The PDK used here is IHP SG13G2 with a modified .lib file: the timing, capacitance and power values were changed, while the .lef, .gds and wire RC files are unchanged. All results below are for the modified .lib, and differ from what the original PDK gives.

`src/rtl/m_32_unload_if.sv`:
```
// Handshake/bus bundle between the merge-network unloader and its neighbours.
// The master side drives the control strobes, the snapshot vector and out_ready.
// The slave side (the unloader) returns the element stream and its status.
interface m_32_unload_if #(
    parameter int WIDTH = 3,
    parameter int n     = 16,
    parameter int IDXW  = $clog2(2*n)
);
    logic                    start;
    logic                    flush;
    logic [2*n*WIDTH-1:0]    c_in;
    logic [WIDTH-1:0]        out_data;
    logic                    out_valid;
    logic                    out_ready;
    logic [IDXW-1:0]         out_idx;
    logic                    out_last;
    logic                    busy;
    logic                    done;
    logic                    sort_err;

    modport master (
        output start, flush, c_in, out_ready,
        input  out_data, out_valid, out_idx, out_last, busy, done, sort_err
    );

    modport slave (
        input  start, flush, c_in, out_ready,
        output out_data, out_valid, out_idx, out_last, busy, done, sort_err
    );
endinterface

```
`src/rtl/m_32_unload.sv`:
```
// Reader/serializer for the 32-element odd-even merge network output.
// Snapshots the merged vector on start, streams it lowest index first over a
// valid/ready handshake and flags any element smaller than its predecessor.
module m_32_unload #(
    parameter int WIDTH = 3,
    parameter int n     = 16,
    parameter int IDXW  = $clog2(2*n)
) (
    input  logic            clk,
    input  logic            rst,      // asynchronous, active-low
    m_32_unload_if.slave    bus
);
    localparam int              NELEM    = 2*n;
    localparam logic [IDXW-1:0] LAST_IDX = IDXW'(NELEM-1);

    typedef enum logic {S_IDLE, S_STREAM} state_t;

    state_t                  state_q, state_d;
    logic [NELEM*WIDTH-1:0]  shadow_q, shadow_d;
    logic [IDXW-1:0]         idx_q, idx_d;
    logic                    done_q, done_d;
    logic                    err_q, err_d;

    // Shadow register viewed as an array of elements.
    logic [WIDTH-1:0]        elem [NELEM];
    logic [WIDTH-1:0]        cur_elem;
    logic [WIDTH-1:0]        prev_elem;
    logic                    handshake;

    generate
        for (genvar gi = 0; gi < NELEM; gi++) begin : g_elem
            assign elem[gi] = shadow_q[gi*WIDTH +: WIDTH];
        end
    endgenerate

    // The shadow is frozen for the whole frame, so the previously accepted
    // element is always the one just below the current index.
    assign cur_elem  = elem[idx_q];
    assign prev_elem = elem[idx_q - IDXW'(1)];
    assign handshake = (state_q == S_STREAM) && bus.out_ready;

    // State, snapshot, index and status registers.
    always_ff @(posedge clk or negedge rst) begin
        if (!rst) begin
            state_q  <= S_IDLE;
            shadow_q <= '0;
            idx_q    <= '0;
            done_q   <= 1'b0;
            err_q    <= 1'b0;
        end else begin
            state_q  <= state_d;
            shadow_q <= shadow_d;
            idx_q    <= idx_d;
            done_q   <= done_d;
            err_q    <= err_d;
        end
    end

    // Next-state logic: flush beats start and handshake; start is only honoured
    // in IDLE or together with the final handshake (back-to-back frames).
    always_comb begin
        state_d  = state_q;
        shadow_d = shadow_q;
        idx_d    = idx_q;
        done_d   = 1'b0;
        err_d    = err_q;

        if (bus.flush) begin
            state_d = S_IDLE;
            idx_d   = '0;
        end else begin
            case (state_q)
                S_IDLE: begin
                    if (bus.start) begin
                        shadow_d = bus.c_in;
                        idx_d    = '0;
                        err_d    = 1'b0;
                        state_d  = S_STREAM;
                    end
                end
                S_STREAM: begin
                    if (handshake) begin
                        if ((idx_q != '0) && (cur_elem < prev_elem)) begin
                            err_d = 1'b1;
                        end
                        if (idx_q == LAST_IDX) begin
                            done_d = 1'b1;
                            idx_d  = '0;
                            if (bus.start) begin
                                shadow_d = bus.c_in;
                                err_d    = 1'b0;
                                state_d  = S_STREAM;
                            end else begin
                                state_d  = S_IDLE;
                            end
                        end else begin
                            idx_d = idx_q + IDXW'(1);
                        end
                    end
                end
                default: begin
                    state_d = S_IDLE;
                    idx_d   = '0;
                end
            endcase
        end
    end

    assign bus.out_valid = (state_q == S_STREAM);
    assign bus.busy      = (state_q == S_STREAM);
    assign bus.out_data  = (state_q == S_STREAM) ? cur_elem : '0;
    assign bus.out_idx   = idx_q;
    assign bus.out_last  = (state_q == S_STREAM) && (idx_q == LAST_IDX);
    assign bus.done      = done_q;
    assign bus.sort_err  = err_q;
endmodule

```
`src/flat_wrapper.sv`:
```
// flat-port wrapper written by rule: the top's interface ports become plain ports
module m_32_unload_flat 
#(
    parameter int WIDTH = 3,
    parameter int n     = 16,
    parameter int IDXW  = $clog2(2*n)
)
  (clk, rst, bus_start, bus_flush, bus_c_in, bus_out_ready, bus_out_data, bus_out_valid, bus_out_idx, bus_out_last, bus_busy, bus_done, bus_sort_err);
  m_32_unload_if #(.WIDTH(WIDTH), .n(n), .IDXW(IDXW)) bus_i ();
  input  logic clk;
  input  logic rst;
  input wire logic [$bits(bus_i.start)-1:0] bus_start;
  input wire logic [$bits(bus_i.flush)-1:0] bus_flush;
  input wire logic [$bits(bus_i.c_in)-1:0] bus_c_in;
  input wire logic [$bits(bus_i.out_ready)-1:0] bus_out_ready;
  output wire logic [$bits(bus_i.out_data)-1:0] bus_out_data;
  output wire logic [$bits(bus_i.out_valid)-1:0] bus_out_valid;
  output wire logic [$bits(bus_i.out_idx)-1:0] bus_out_idx;
  output wire logic [$bits(bus_i.out_last)-1:0] bus_out_last;
  output wire logic [$bits(bus_i.busy)-1:0] bus_busy;
  output wire logic [$bits(bus_i.done)-1:0] bus_done;
  output wire logic [$bits(bus_i.sort_err)-1:0] bus_sort_err;
  assign bus_i.start = bus_start;
  assign bus_i.flush = bus_flush;
  assign bus_i.c_in = bus_c_in;
  assign bus_i.out_ready = bus_out_ready;
  assign bus_out_data = bus_i.out_data;
  assign bus_out_valid = bus_i.out_valid;
  assign bus_out_idx = bus_i.out_idx;
  assign bus_out_last = bus_i.out_last;
  assign bus_busy = bus_i.busy;
  assign bus_done = bus_i.done;
  assign bus_sort_err = bus_i.sort_err;
  m_32_unload #(.WIDTH(WIDTH), .n(n), .IDXW(IDXW)) u_core (.clk(clk), .rst(rst), .bus(bus_i));
endmodule
```
`config.mk`:
```
export PLATFORM = ihp-sg13g2
export DESIGN_NAME = m_32_unload_flat
export DESIGN_NICKNAME = d
export VERILOG_FILES = /design/src/rtl/m_32_unload_if.sv /design/src/rtl/m_32_unload.sv /design/src/flat_wrapper.sv
export SDC_FILE = /design/constraint.sdc
export NUM_CORES = 1
export LEC_CHECK = 0
export BUFFER_PORTS_ARGS = -buffer_cell sg13g2_buf_2
export CAP_MARGIN = 10
export CORE_MARGIN = 35
export CORE_UTILIZATION = 45
export DETAILED_ROUTE_END_ITERATION = 6
export GPL_TIMING_DRIVEN = 0
export LIB_FILES = /design/modified/sg13g2_stdcell_typ_1p20V_25C.lib
export PLACE_DENSITY_LB_ADDON = 0.05
export SETUP_SLACK_MARGIN = 0.5
export SLEW_MARGIN = 20
export SYNTH_ARGS = -nofsm -noshare
export SYNTH_HDL_FRONTEND = slang
export SYNTH_SLANG_ARGS = --single-unit
```
`constraint.sdc`:
```
create_clock -name clk -period 3.8 [get_ports clk]
set_input_delay 0.19 -clock clk [delete_from_list [all_inputs] [get_ports clk]]
set_output_delay 0.19 -clock clk [all_outputs]
set_load 0.02 [all_outputs]
```
`ihp-sg13g2_excerpts/config.mk`:
```
# Excerpt of ihp-sg13g2/config.mk
# The design's config.mk overrides what is set with ?=.
export DONT_USE_CELLS += \
sg13g2_lgcp_1 \
sg13g2_sighold \
sg13g2_slgcp_1 \
sg13g2_dfrbp_2
export CORE_MARGIN ?= 17.5
export PLACE_DENSITY ?= 0.65
export MIN_ROUTING_LAYER    ?= Metal2
export MAX_ROUTING_LAYER    ?= Metal5
```
`ihp-sg13g2_excerpts/tech.lef`:
```
# Excerpt of ihp-sg13g2/lef/sg13g2_tech.lef
LAYER Metal1
  TYPE ROUTING ;
  DIRECTION HORIZONTAL ;
  PITCH 0.42 ;
  WIDTH 0.16 ;
END Metal1
LAYER Metal2
  TYPE ROUTING ;
  DIRECTION VERTICAL ;
  PITCH 0.48 ;
  WIDTH 0.20 ;
END Metal2
LAYER Metal3
  TYPE ROUTING ;
  DIRECTION HORIZONTAL ;
  PITCH 0.42 ;
  WIDTH 0.20 ;
END Metal3
LAYER Metal4
  TYPE ROUTING ;
  DIRECTION VERTICAL ;
  PITCH 0.48 ;
  WIDTH 0.20 ;
END Metal4
LAYER Metal5
  TYPE ROUTING ;
  DIRECTION HORIZONTAL ;
  PITCH 0.42 ;
  WIDTH 0.20 ;
END Metal5
# Excerpt of ihp-sg13g2/lef/sg13g2_stdcell.lef
SITE CoreSite
  CLASS CORE ;
  SIZE 0.48 BY 3.78 ;
END CoreSite
```
`ihp-sg13g2_excerpts/setRC.tcl`:
```
# Excerpt of ihp-sg13g2/setRC.tcl
# Resistance in kohm and capacitance in pF, per um of wire. Final timing uses extracted values instead.
set_layer_rc -layer Metal2 -resistance 2.53519E-03 -capacitance 1.69121E-04
set_layer_rc -layer Metal3 -resistance 1.54329E-03 -capacitance 1.82832E-04
set_layer_rc -layer Metal4 -resistance 6.31424E-04 -capacitance 1.66454E-04
set_layer_rc -layer Metal5 -resistance 6.84051E-04 -capacitance 8.57431E-05
set_wire_rc -signal -resistance 2.07259E-03 -capacitance 1.73072E-04
set_wire_rc -clock -resistance 2.48603E-03 -capacitance 1.44812E-04
```
`ihp-sg13g2_excerpts/modified/cells.lib`:
```
/* modified .lib: these are not the original PDK's values */
/* An excerpt, not the whole library; the values are the modified ones that the flow read. It holds,
   for a selection of cell families, the type with the most total area after synthesis. Some cells
   of the worst setup path after layout are included. Some of that path's arcs have their delay
   table, with only the index points near the path's slews and loads. Where several tables fit an
   arc's edges, the slowest sets its delay; tables that set no delay on this path are left out.
   Further tables are examples, with their first few index points only. Other cells, attributes and
   tables are omitted. */
/* /design/modified/sg13g2_stdcell_typ_1p20V_25C.lib (modified) */
library (sg13g2_stdcell_typ_1p20V_25C) {
  delay_model : table_lookup;
  capacitive_load_unit (1,pf);
  leakage_power_unit : "1pW";
  time_unit : "1ns";
  voltage_unit : "1V";
  input_threshold_pct_fall : 50;
  input_threshold_pct_rise : 50;
  nom_voltage : 1.2;
  output_threshold_pct_fall : 50;
  output_threshold_pct_rise : 50;
  slew_lower_threshold_pct_fall : 20;
  slew_lower_threshold_pct_rise : 20;
  slew_upper_threshold_pct_fall : 80;
  slew_upper_threshold_pct_rise : 80;
  power_lut_template (POWER_7x7ds1) {
    variable_1 : input_transition_time;
    variable_2 : total_output_net_capacitance;
  }
  lu_table_template (TIMING_DELAY_7x7ds1) {
    variable_1 : input_net_transition;
    variable_2 : total_output_net_capacitance;
  }
  power_lut_template (passive_POWER_7x1ds1) {
    variable_1 : input_transition_time;
  }
  cell (sg13g2_a21oi_1) {
    area : 9.072;
    cell_leakage_power : 81.2787;
    pin (Y) {
      direction : "output";
      function : "!((A1*A2)+B1)";
    }
    pin (A1) {
      direction : "input";
      capacitance : 0.00286322;
    }
    pin (A2) {
      direction : "input";
      capacitance : 0.00289702;
    }
    pin (B1) {
      direction : "input";
      capacitance : 0.00273438;
    }
  }
  cell (sg13g2_a221oi_1) {
    area : 14.5152;
    pin (Y) {
      direction : "output";
      function : "!((A1*A2)+(B1*B2)+C1)";
      timing () {
        related_pin : "B1";
        timing_sense : negative_unate;
        timing_type : combinational;
        when : "(A1 * !A2 * B2 * !C1)";
        cell_rise (TIMING_DELAY_7x7ds1) {
          index_1 ("0.0186, 0.0966");
          index_2 ("0.001, 0.0234");
          values ( \
            "0.15556, 0.482858", \
            "0.199031, 0.531299" \
          );
        }
      }
    }
    pin (A1) {
      direction : "input";
      capacitance : 0.00281822;
    }
    pin (A2) {
      direction : "input";
      capacitance : 0.00285235;
    }
    pin (B1) {
      direction : "input";
      capacitance : 0.0027783;
    }
    pin (B2) {
      direction : "input";
      capacitance : 0.00286956;
    }
    pin (C1) {
      direction : "input";
      capacitance : 0.0027131;
    }
  }
  cell (sg13g2_and2_1) {
    area : 9.072;
    cell_leakage_power : 116.969;
    pin (X) {
      direction : "output";
      function : "(A*B)";
      timing () {
        related_pin : "B";
        timing_sense : positive_unate;
        timing_type : combinational;
        cell_rise (TIMING_DELAY_7x7ds1) {
          index_1 ("0.3294, 0.6408");
          index_2 ("0.001, 0.0234, 0.039");
          values ( \
            "0.163992, 0.242481, 0.28916", \
            "0.208538, 0.295305, 0.341484" \
          );
        }
      }
    }
    pin (A) {
      direction : "input";
      capacitance : 0.00345788;
    }
    pin (B) {
      direction : "input";
      capacitance : 0.00344912;
    }
  }
  cell (sg13g2_buf_8) {
    area : 23.5872;
    cell_leakage_power : 886.643;
    pin (X) {
      direction : "output";
      function : "A";
      timing () {
        related_pin : "A";
        timing_sense : positive_unate;
        timing_type : combinational;
        cell_rise (TIMING_DELAY_7x7ds1) {
          index_1 ("0.0186, 0.0966, 0.174");
          index_2 ("0.001, 0.1872");
          values ( \
            "0.0933036, 0.214947", \
            "0.156443, 0.280051", \
            "0.197521, 0.324408" \
          );
        }
      }
      internal_power () {
        related_pin : "A";
        rise_power (POWER_7x7ds1) {
          index_1 ("0.0186, 0.0966, 0.174");
          index_2 ("0.001, 0.1872, 0.312");
          values ( \
            "0.0287867, 0.032079, 0.0322455", \
            "0.0282196, 0.0304978, 0.0312855", \
            "0.028574, 0.030021, 0.0302008" \
          );
        }
      }
    }
    pin (A) {
      direction : "input";
      capacitance : 0.0087371;
    }
  }
  cell (sg13g2_dfrbpq_1) {
    area : 48.9888;
    cell_leakage_power : 571.778;
    pin (Q) {
      direction : "output";
      function : "IQ";
    }
    pin (CLK) {
      direction : "input";
      capacitance : 0.00299125;
      internal_power () {
        rise_power (passive_POWER_7x1ds1) {
          index_1 ("0.0186, 0.0966, 0.174");
          values ( \
            "0.00784323, 0.00756895, 0.0075877" \
          );
        }
      }
    }
    pin (D) {
      direction : "input";
      capacitance : 0.00153319;
    }
    pin (RESET_B) {
      direction : "input";
      capacitance : 0.00549359;
    }
    ff (IQ,IQN) {
      clear : "RESET_B'";
      clocked_on : "CLK";
      next_state : "D";
    }
  }
  cell (sg13g2_dfrbpq_2) {
    area : 50.8032;
    pin (Q) {
      direction : "output";
      function : "IQ";
      timing () {
        related_pin : "CLK";
        timing_sense : non_unate;
        timing_type : rising_edge;
        cell_rise (TIMING_DELAY_7x7ds1) {
          index_1 ("0.0186, 0.0966");
          index_2 ("0.001, 0.0468");
          values ( \
            "0.27969, 0.399539", \
            "0.342397, 0.462231" \
          );
        }
      }
    }
    pin (CLK) {
      direction : "input";
      capacitance : 0.00300138;
    }
    pin (D) {
      direction : "input";
      capacitance : 0.00153714;
    }
    pin (RESET_B) {
      direction : "input";
      capacitance : 0.00554118;
    }
    ff (IQ,IQN) {
      clear : "RESET_B'";
      clocked_on : "CLK";
      next_state : "D";
    }
  }
  cell (sg13g2_inv_2) {
    area : 7.2576;
    cell_leakage_power : 175.079;
    pin (Y) {
      direction : "output";
      function : "!(A)";
      timing () {
        related_pin : "A";
        timing_sense : negative_unate;
        timing_type : combinational;
        cell_rise (TIMING_DELAY_7x7ds1) {
          index_1 ("0.0186, 0.0966, 0.174");
          index_2 ("0.001, 0.0468, 0.078");
          values ( \
            "0.0239616, 0.112965, 0.170916", \
            "0.0451091, 0.169799, 0.230074", \
            "0.0553775, 0.214541, 0.282049" \
          );
        }
      }
    }
    pin (A) {
      direction : "input";
      capacitance : 0.00573163;
    }
  }
  cell (sg13g2_mux2_1) {
    area : 18.144;
    cell_leakage_power : 172.437;
    pin (X) {
      direction : "output";
      function : "(!S*A0)+(S*A1)";
      internal_power () {
        related_pin : "S";
        rise_power (POWER_7x7ds1) {
          index_1 ("0.0186, 0.0966, 0.174");
          index_2 ("0.001, 0.0234");
          values ( \
            "0.00789679, 0.00822791", \
            "0.00781732, 0.00813166", \
            "0.00779018, 0.00804292" \
          );
        }
      }
    }
    pin (A0) {
      direction : "input";
      capacitance : 0.00328105;
    }
    pin (A1) {
      direction : "input";
      capacitance : 0.00340384;
    }
    pin (S) {
      direction : "input";
      capacitance : 0.00595937;
    }
  }
  cell (sg13g2_mux4_1) {
    area : 38.1024;
    pin (X) {
      direction : "output";
      function : "(A0*(!S0*!S1))+(A1*(S0*!S1))+(A2*(!S0*S1))+(A3*(S0*S1))";
      timing () {
        related_pin : "S0";
        timing_sense : positive_unate;
        timing_type : combinational;
        when : "(!A2 * A3 * S1)";
        cell_rise (TIMING_DELAY_7x7ds1) {
          index_1 ("0.174, 0.3294, 0.6408");
          index_2 ("0.001, 0.0234, 0.039");
          values ( \
            "0.174435, 0.251178, 0.293282", \
            "0.214758, 0.295192, 0.337587", \
            "0.273701, 0.361352, 0.404898" \
          );
        }
      }
    }
    pin (A0) {
      direction : "input";
      capacitance : 0.00328323;
    }
    pin (A1) {
      direction : "input";
      capacitance : 0.00325649;
    }
    pin (A2) {
      direction : "input";
      capacitance : 0.00328164;
    }
    pin (A3) {
      direction : "input";
      capacitance : 0.00335452;
    }
    pin (S0) {
      direction : "input";
      capacitance : 0.00973356;
    }
    pin (S1) {
      direction : "input";
      capacitance : 0.0059213;
    }
  }
  cell (sg13g2_nand2_1) {
    area : 7.2576;
    cell_leakage_power : 53.6221;
    pin (Y) {
      direction : "output";
      function : "!(A*B)";
      timing () {
        related_pin : "A";
        timing_sense : negative_unate;
        timing_type : combinational;
        cell_rise (TIMING_DELAY_7x7ds1) {
          index_1 ("0.0186, 0.0966, 0.174");
          index_2 ("0.001, 0.0234, 0.039");
          values ( \
            "0.0220365, 0.0842545, 0.126193", \
            "0.0423944, 0.125628, 0.169062", \
            "0.0525539, 0.158409, 0.207031" \
          );
        }
      }
    }
    pin (A) {
      direction : "input";
      capacitance : 0.0034054;
    }
    pin (B) {
      direction : "input";
      capacitance : 0.00351418;
    }
  }
  cell (sg13g2_nor2_1) {
    area : 7.2576;
    cell_leakage_power : 56.388;
    pin (Y) {
      direction : "output";
      function : "!(A+B)";
      timing () {
        related_pin : "A";
        timing_sense : negative_unate;
        timing_type : combinational;
        cell_rise (TIMING_DELAY_7x7ds1) {
          index_1 ("0.0186, 0.0966, 0.174");
          index_2 ("0.001, 0.0234, 0.039");
          values ( \
            "0.039431, 0.162542, 0.246934", \
            "0.061674, 0.191798, 0.276474", \
            "0.0737599, 0.217324, 0.30308" \
          );
        }
      }
    }
    pin (A) {
      direction : "input";
      capacitance : 0.00377044;
    }
    pin (B) {
      direction : "input";
      capacitance : 0.00361963;
    }
  }
  cell (sg13g2_o21ai_1) {
    area : 9.072;
    cell_leakage_power : 176.03;
    pin (Y) {
      direction : "output";
      function : "!((A1+A2)*B1)";
      timing () {
        related_pin : "A2";
        timing_sense : negative_unate;
        timing_type : combinational;
        cell_fall (TIMING_DELAY_7x7ds1) {
          index_1 ("0.0186, 0.0966, 0.174, 0.3294");
          index_2 ("0.001, 0.0234, 0.039");
          values ( \
            "0.0483666, 0.164418, 0.243368", \
            "0.0769557, 0.207551, 0.287521", \
            "0.0925837, 0.243112, 0.326872", \
            "0.111071, 0.300377, 0.394222" \
          );
        }
      }
    }
    pin (A1) {
      direction : "input";
      capacitance : 0.00458531;
    }
    pin (A2) {
      direction : "input";
      capacitance : 0.00454322;
    }
    pin (B1) {
      direction : "input";
      capacitance : 0.0043651;
    }
  }
  cell (sg13g2_or2_1) {
    area : 9.072;
    cell_leakage_power : 91.916;
    pin (X) {
      direction : "output";
      function : "(A+B)";
      timing () {
        related_pin : "A";
        timing_sense : positive_unate;
        timing_type : combinational;
        cell_rise (TIMING_DELAY_7x7ds1) {
          index_1 ("0.0186, 0.0966, 0.174");
          index_2 ("0.001, 0.0234");
          values ( \
            "0.0631307, 0.137022", \
            "0.104754, 0.179231", \
            "0.131597, 0.207048" \
          );
        }
      }
    }
    pin (A) {
      direction : "input";
      capacitance : 0.00291312;
    }
    pin (B) {
      direction : "input";
      capacitance : 0.0027106;
    }
  }
  cell (sg13g2_xnor2_1) {
    area : 14.5152;
    cell_leakage_power : 183.081;
    pin (Y) {
      direction : "output";
      function : "!(A^B)";
      timing () {
        related_pin : "A";
        timing_sense : non_unate;
        timing_type : combinational;
        cell_rise (TIMING_DELAY_7x7ds1) {
          index_1 ("0.0186, 0.0966, 0.174");
          index_2 ("0.001, 0.0234, 0.039");
          values ( \
            "0.0527642, 0.180823, 0.268057", \
            "0.0794797, 0.212026, 0.299613", \
            "0.0960758, 0.238976, 0.32732" \
          );
        }
      }
    }
    pin (A) {
      direction : "input";
      capacitance : 0.00522826;
    }
    pin (B) {
      direction : "input";
      capacitance : 0.00473213;
    }
  }
}
```
# results with the modified .lib
# Yosys cells after proc, flatten, opt, wreduce, memory -nomap -nowiden
# Cells that the tools add are included.
dict set report word_totals {
  ff_bits 104
  latch_bits 0
  ram_bits 0
  mem_bits_ro 0
  in_bits 101
  output_inout_bits 13
  wordCells 58
  n_memories 0
}
dict set report op_classes {
  n_addsub 2
  n_mul 0
  div_mod_pow 0
  n_lt_le_gt_ge 3
  eq_ne 6
  shift 0
  mux 31
  bitwise_logic 4
  reduce_logical 7
}
# operator n
set op_table {}
lappend op_table {{$mux 96} 3}
lappend op_table {{$pmux 96 s2} 1}
lappend op_table {{$bmux 3 s5} 2}
lappend op_table {{$mux 5} 4}
lappend op_table {{$mux 3} 5}
lappend op_table {{$mux 1} 13}
lappend op_table {{$ge 6x6->1 const B} 2}
lappend op_table {{$not 5->6} 2}
lappend op_table {{$pmux 5 s2} 1}
lappend op_table {{$ne 2x2->1 const B} 3}
lappend op_table {{$ne 3x3->1 const B} 2}
lappend op_table {{$reduce_and 3->1} 2}
lappend op_table {{$add 5x1->5 const B} 1}
lappend op_table {{$eq 5x5->1 const B} 1}
lappend op_table {{$reduce_bool 5->1} 1}
lappend op_table {{$sub 5x1->5 const B} 1}
lappend op_table {{$pmux 1 s2} 2}
lappend op_table {{$logic_and 1x1->1} 3}
lappend op_table {{$lt 3x3->1} 1}
lappend op_table {{$not 1->1} 2}
lappend op_table {{$reduce_and 2->1} 1}

# Logic depth before layout (Yosys ltp)
dict set report logic_depth {
  ltp_word 12
  depth_mapped 10
  ltp_nobuf 7
}

# Worst setup path before layout
# OpenSTA, ideal clock, no wires.
dict set report synth_path {
  path_type {register to register}
  startpoint {register u_core.idx_q[0], in the netlist u_core.bus.out_idx[0]}
  endpoint {register u_core.err_q, in the netlist u_core.bus.sort_err}
  setup_ns 0.231
  arrival_time_ns 1.973
  required_time_ns 3.569
  path_slack_ns 1.596
  stages_incl_launch_ff 10
  n_path_buf 3
  period_less_slack_ns 2.204
  path_cell_list {dfrbpq_1 -> buf_16 -> buf_16 -> buf_16 -> mux4_1 -> a221oi_1 -> nand3_1 -> a221oi_1 -> a221oi_1 -> o21ai_1}
}
dict set report synth_between {
  elab_chain_len 12
  elab_cells_between_ends 18
  cone_classes {1 x add/sub; 1 x order compare; 1 x eq/ne; 11 x mux; 2 x bitwise; 2 x reduce/logical}
}
# item line_no
set synth_lines {}
lappend synth_lines {{start, declared} m_32_unload.sv:20} ;# logic [IDXW-1:0] idx_q, idx_d;
lappend synth_lines {{start signal, assigned} m_32_unload.sv:53} ;# idx_q <= idx_d;
lappend synth_lines {{$sub 5x1->5} m_32_unload.sv:39} ;# assign prev_elem = elem[idx_q - IDXW'(1)];
lappend synth_lines {{$not 5->6 (not written as such)} m_32_unload.sv:39}
lappend synth_lines {{$bmux 3 s5} m_32_unload.sv:39}
lappend synth_lines {{$mux 3 (not written as such) (2 in series)} m_32_unload.sv:39}
lappend synth_lines {{$lt 3x3->1} m_32_unload.sv:83} ;# if ((idx_q != '0) && (cur_elem < prev_elem)) begin
lappend synth_lines {{$logic_and 1x1->1} m_32_unload.sv:83}
lappend synth_lines {{$mux 1} m_32_unload.sv:83}
lappend synth_lines {{$mux 1} m_32_unload.sv:89} ;# if (bus.start) begin
lappend synth_lines {{$mux 1 (*)} m_32_unload.sv:86} ;# if (idx_q == LAST_IDX) begin
lappend synth_lines {{$mux 1 (*)} m_32_unload.sv:82} ;# if (handshake) begin
lappend synth_lines {{$pmux 1 s2 (*)} m_32_unload.sv:72} ;# case (state_q)
lappend synth_lines {{end signal, assigned} m_32_unload.sv:55} ;# err_q <= err_d;
lappend synth_lines {{end, declared} m_32_unload.sv:22} ;# logic err_q, err_d;
# Mark *: on every way between the ends. The rest lies on a longest branch, timed or not. The select of a mux whose other input is x is not followed.
# A chain may end at the register's enable or synchronous reset.

# Worst setup path in the final report
dict set report layout_path {
  startpoint {register u_core.idx_q[0], in the netlist u_core.bus.out_idx[0]}
  endpoint {output bus_out_data[2]}
}
dict set report layout_between {
  elab_chain_len 5
}
# item line_no
set layout_lines {}
lappend layout_lines {{$not 5->6 (not written as such)} m_32_unload.sv:38} ;# assign cur_elem = elem[idx_q];
lappend layout_lines {{$bmux 3 s5} m_32_unload.sv:38}
lappend layout_lines {{$mux 3 (not written as such) (2 in series)} m_32_unload.sv:38}
lappend layout_lines {{$mux 3} m_32_unload.sv:111} ;# assign bus.out_data = (state_q == S_STREAM) ? cur_elem : '0;
lappend layout_lines {{end, declared} flat_wrapper.sv:16} ;# output wire logic [$bits(bus_i.out_data)-1:0] bus_out_data;
# No other way between the ends. The select of a mux whose other input is x is not followed.

# Cells and area after synthesis, for the excerpt's cell types
# cell_type n area_um2
set synth_cell_usage {}
lappend synth_cell_usage {dfrbpq_1 104 5094.8}
lappend synth_cell_usage {mux2_1 116 2104.7}
lappend synth_cell_usage {mux4_1 37 1409.8}
lappend synth_cell_usage {buf_8 15 353.8}
lappend synth_cell_usage {o21ai_1 23 208.7}
lappend synth_cell_usage {a21oi_1 18 163.3}
lappend synth_cell_usage {nand2_1 21 152.4}
lappend synth_cell_usage {nor2_1 17 123.4}
lappend synth_cell_usage {a221oi_1 8 116.1}
lappend synth_cell_usage {and2_1 8 72.6}
lappend synth_cell_usage {inv_2 4 29.0}
lappend synth_cell_usage {xnor2_1 2 29.0}
lappend synth_cell_usage {or2_1 2 18.1}
lappend synth_cell_usage {{types not in the excerpt (21)} 98 1148.1}
lappend synth_cell_usage {{all cells} 473 11023.9}

# Slew, load and delay along the final worst setup path
# Loads are pin plus wire capacitance. Wire resistance can move a delay away from a plain table lookup.
dict set report layout_launch {
  path_type {register to output}
  launch_clock_arrival_ns 0.5453
}
# cell_type pins edge_in_out wire_delay_in_ns in_slew_ns fanout output_load_pF arc_delay_ns t_out_ns
set layout_path_arcs {}
lappend layout_path_arcs {dfrbpq_2 {CLK to Q} {rise to rise} 0.0000 0.0580 2 0.0222 0.3666 0.9119}
lappend layout_path_arcs {buf_16 {A to X} {rise to rise} 0.0002 0.0950 3 0.0483 0.1705 1.0826}
lappend layout_path_arcs {buf_8 {A to X} {rise to rise} 0.0012 0.0480 8 0.0784 0.1676 1.2514}
lappend layout_path_arcs {buf_8 {A to X} {rise to rise} 0.0008 0.0856 3 0.0475 0.1777 1.4299}
lappend layout_path_arcs {buf_2 {A to X} {rise to rise} 0.0006 0.0636 8 0.1199 0.4173 1.8478}
lappend layout_path_arcs {mux4_1 {S0 to X} {rise to rise} 0.0006 0.4152 1 0.0264 0.3214 2.1699}
lappend layout_path_arcs {o21ai_1 {A2 to Y} {rise to fall} 0.0008 0.1176 1 0.0037 0.0976 2.2683}
lappend layout_path_arcs {a221oi_1 {B1 to Y} {fall to rise} 0.0000 0.0780 2 0.0138 0.3783 2.6466}
lappend layout_path_arcs {and2_1 {B to X} {rise to rise} 0.0002 0.3776 1 0.0040 0.1816 2.8284}
lappend layout_path_arcs {buf_2 {A to X} {rise to rise} 0.0000 0.0424 1 0.0262 0.1769 3.0054}
dict set report layout_capture {
  arrival_time_ns 3.0061
  required_time_ns 3.6100
  path_slack_ns 0.6039
}

# results with the modified .lib
==> impl_metrics.toml <==
[yosys]
synth_cells = 473
synth_warnings = 1
synth.cell_area_sq_um = 11000
synth_nets = 574
synth_seq_cells = 104
synth_cell_types = 34
yosysSeqAreaShare_pct = 46.2
syn_area_per_cell_sq_um = 23.3

[cells_and_area]
final_cell_mix = "135 x buf_2, 116 x mux2_1, 103 x dfrbpq_1"
drive_gt1_share_pct = 25.5
syn_to_final_growth_pct = 35.6
final_common_cell = "buf_2"
diodes = 0
nNetsFinal = 857
post-route-util_pct = 63.2
nFillCells = 1087

[critical_path]
path_class = "reg -> out"
critPathArrivalTime_ns = 3.01
r2r_cells = 13
startpoint_type = "flop"
end_kind = "output pin"
required_ns = 3.61
cp_max_fo = 8

[detailed_routing]
vias = 5041
post_drt_via_cell_ratio = 6.62
wl_metal2_microns = 15000
drc = 0
dr.first_iter.drc_count = 243
drtAntennaViolNets = 0
avgRoutedWirePerCell_microns = 40.3
wl_metal4_microns = 1130
dr_wl_metal3_microns = 14500
first_pass_iters = 4
drt_wl_total_microns = 30700

[floorplan]
row_count = 40
die_h_microns = 227
core_area_sq_um = 23700
die_area_sq_um = 51300
initial_core_util_pct = 46.6
die_w_microns = 227
tap_cells = 0
ios = 114

[timing]
rsz0062_at_grt = "yes"
drv_slew = 0
setup_tns_ns = 0
hold_viol = 0
fmax_ghz = 0.313
finalCritPeriodShare_pct = 84.1
fin_crit_ns = 3.20
worst_slew_pin_slew_ns = 0.538
drv_fanout = 1
setup_ws_ns = 0.604
slew_headroom_pct = 78.5
clock_skew_ns = 0.00824
setup_viol = 0

[clocking]
clock_path_buffers = 2
cts.htree.levels = 4
cts_root_buf = "buf_8"
clkSinkCount = 104
cts_tree = "built"
insertion_delay_ns = 0.55
clkSlewWorstSetupHoldPaths_ns = 0.06
cts_buffers = 17

[run_status]
failed_checks = "max-fanout violations"
status = "complete, but fails checks"

[power]
power.leakage_nw = 666
irDropWorstVdd_uv = 2310
power_density_nw_per_um2 = 176

[placed_design]
dpl.hpwl_microns = 23900
gp_congestion = 0.544
place_ws_ns = -0.555
port_buffers = 111

[global_routing]
grt_pass1_wl_microns = 44100
gr-usage-all-layers_pct = 7.82
antenna_found_initial = 0
first_global_vias = 5434
grt_max_degree = 17
grt-ovfl-total = 0

[job]
maxCapViolations = 0

[hold_path]
hp-class = "in -> reg"
hold_depth = 4
sequential cells by signal, summed over array words and instances, names as in the netlist:
register,flops
u_core.bus.out_idx,5
u_core.bus.busy,1
u_core.shadow_q,96
u_core.bus.done,1
u_core.bus.sort_err,1
cell type report:
type	count	area, sq um	area share, %
sequential	104	5100	34.1
buffer	41	784	5.24
inverter	9	56.2	0.376
multi-input combinational	319	5090	34.0
timing repair buffer	264	3130	20.9
clock buffer	17	749	5.01
clock inverter	8	43.5	0.291
stage by stage:
stage	cell area, sq um	hold slack [ns]	instances	total power, mW
after detailed placement	12400	0.449	638	1.74
final	14900	0.0640	762	2.63
after global routing	14900	0.0292	762	2.74
after global placement	12000	0.448	584	1.72
after CTS	14900	0.0468	761	2.64
after floorplan	11000	0.341	473	1.57
path summary, 6_finish.rpt:
path / startpoint / to / slack [ns]
max: u_core.bus.out_idx[0]$_DFFE_PN0P_ / bus_out_data[2] / 0.60
min: bus_out_ready / u_core.bus.out_idx[0]$_DFFE_PN0P_ / 0.06
max reg2reg: u_core.bus.out_idx[2]$_DFFE_PN0P_ / u_core.shadow_q[49]$_DFFE_PN0P_ / 0.68
min reg2reg: u_core.shadow_q[68]$_DFFE_PN0P_ / u_core.shadow_q[68]$_DFFE_PN0P_ / 0.50
max in group asynchronous: rst / u_core.shadow_q[59]$_DFFE_PN0P_ / 1.59
min in group asynchronous: rst / u_core.shadow_q[88]$_DFFE_PN0P_ / 0.59
per-layer routing:
| layer | GRT usage [%] | part of all wire (%) |
|---|---|---|
| Metal2 | 18.2 | 49 |
| Metal3 | 13.4 | 47 |
| Metal4 | 0.175 | 3.7 |
| Metal5 | 0 | 0.098 |
critical path, stage by stage (launching register included):
cell and delay [ns]:
dfrbpq_2 0.37, buf_16 0.17, buf_8 0.17, buf_8 0.18, buf_2 0.42, mux4_1 0.32
o21ai_1 0.10, a221oi_1 0.38, and2_1 0.18, buf_2 0.18
cells by family (layout without fill, tap and decap cells):
kind of cell | after synthesis | after routing | share of synthesized area [%]
buf+inv | 50 | 339 | 7.62
simple gates | 101 | 101 | 8.15
mux | 153 | 153 | 31.9
xor+xnor | 3 | 3 | 0.395
flops | 104 | 104 | 46.2
compound gates | 62 | 62 | 5.74
power by group:
part / switching (mW) / internal (mW)
clock network: 0.337 / 0.511
logic: 0.181 / 0.271
registers: 0.128 / 1.20
synthesized netlist by cell type:
cell	n	area, sq um
inv_2	4	29.0
a21oi_1	18	163
a22oi_1	11	119
buf_4	4	58.1
nand2_2	1	10.9
nor2_1	17	123
mux2_1	116	2100
nand3b_1	4	50.8
xnor2_1	2	29.0
nor2b_1	9	81.6
nor3_1	7	63.5
nor2b_2	2	25.4
xor2_1	1	14.5
or2_1	2	18.1
or3_1	1	12.7
a21o_1	2	25.4
mux4_1	37	1410
a221oi_1	8	116
buf_16	5	227
and3_1	2	25.4
nand3_1	11	99.8
dfrbpq_1	104	5090
and2_1	8	72.6
buf_2	12	109
nor4_1	2	21.8
nand2b_1	9	81.6
o21ai_1	23	209
buf_8	15	354
or4_1	1	14.5
buf_1	5	36.3
inv_1	5	27.2
nor2_2	1	10.9
nand4_1	3	32.7
nand2_1	21	152
timing repair:
item                                    in CTS  in global routing
setup buffers                                2                  1
pin swaps                                    2                  2
hold endpoints to repair                    96                  0
hold buffers                                96                  0
endpoints found under the setup margin      24                 20
gates resized for setup                     27                 10
Power figures use the tool's default switching activity.
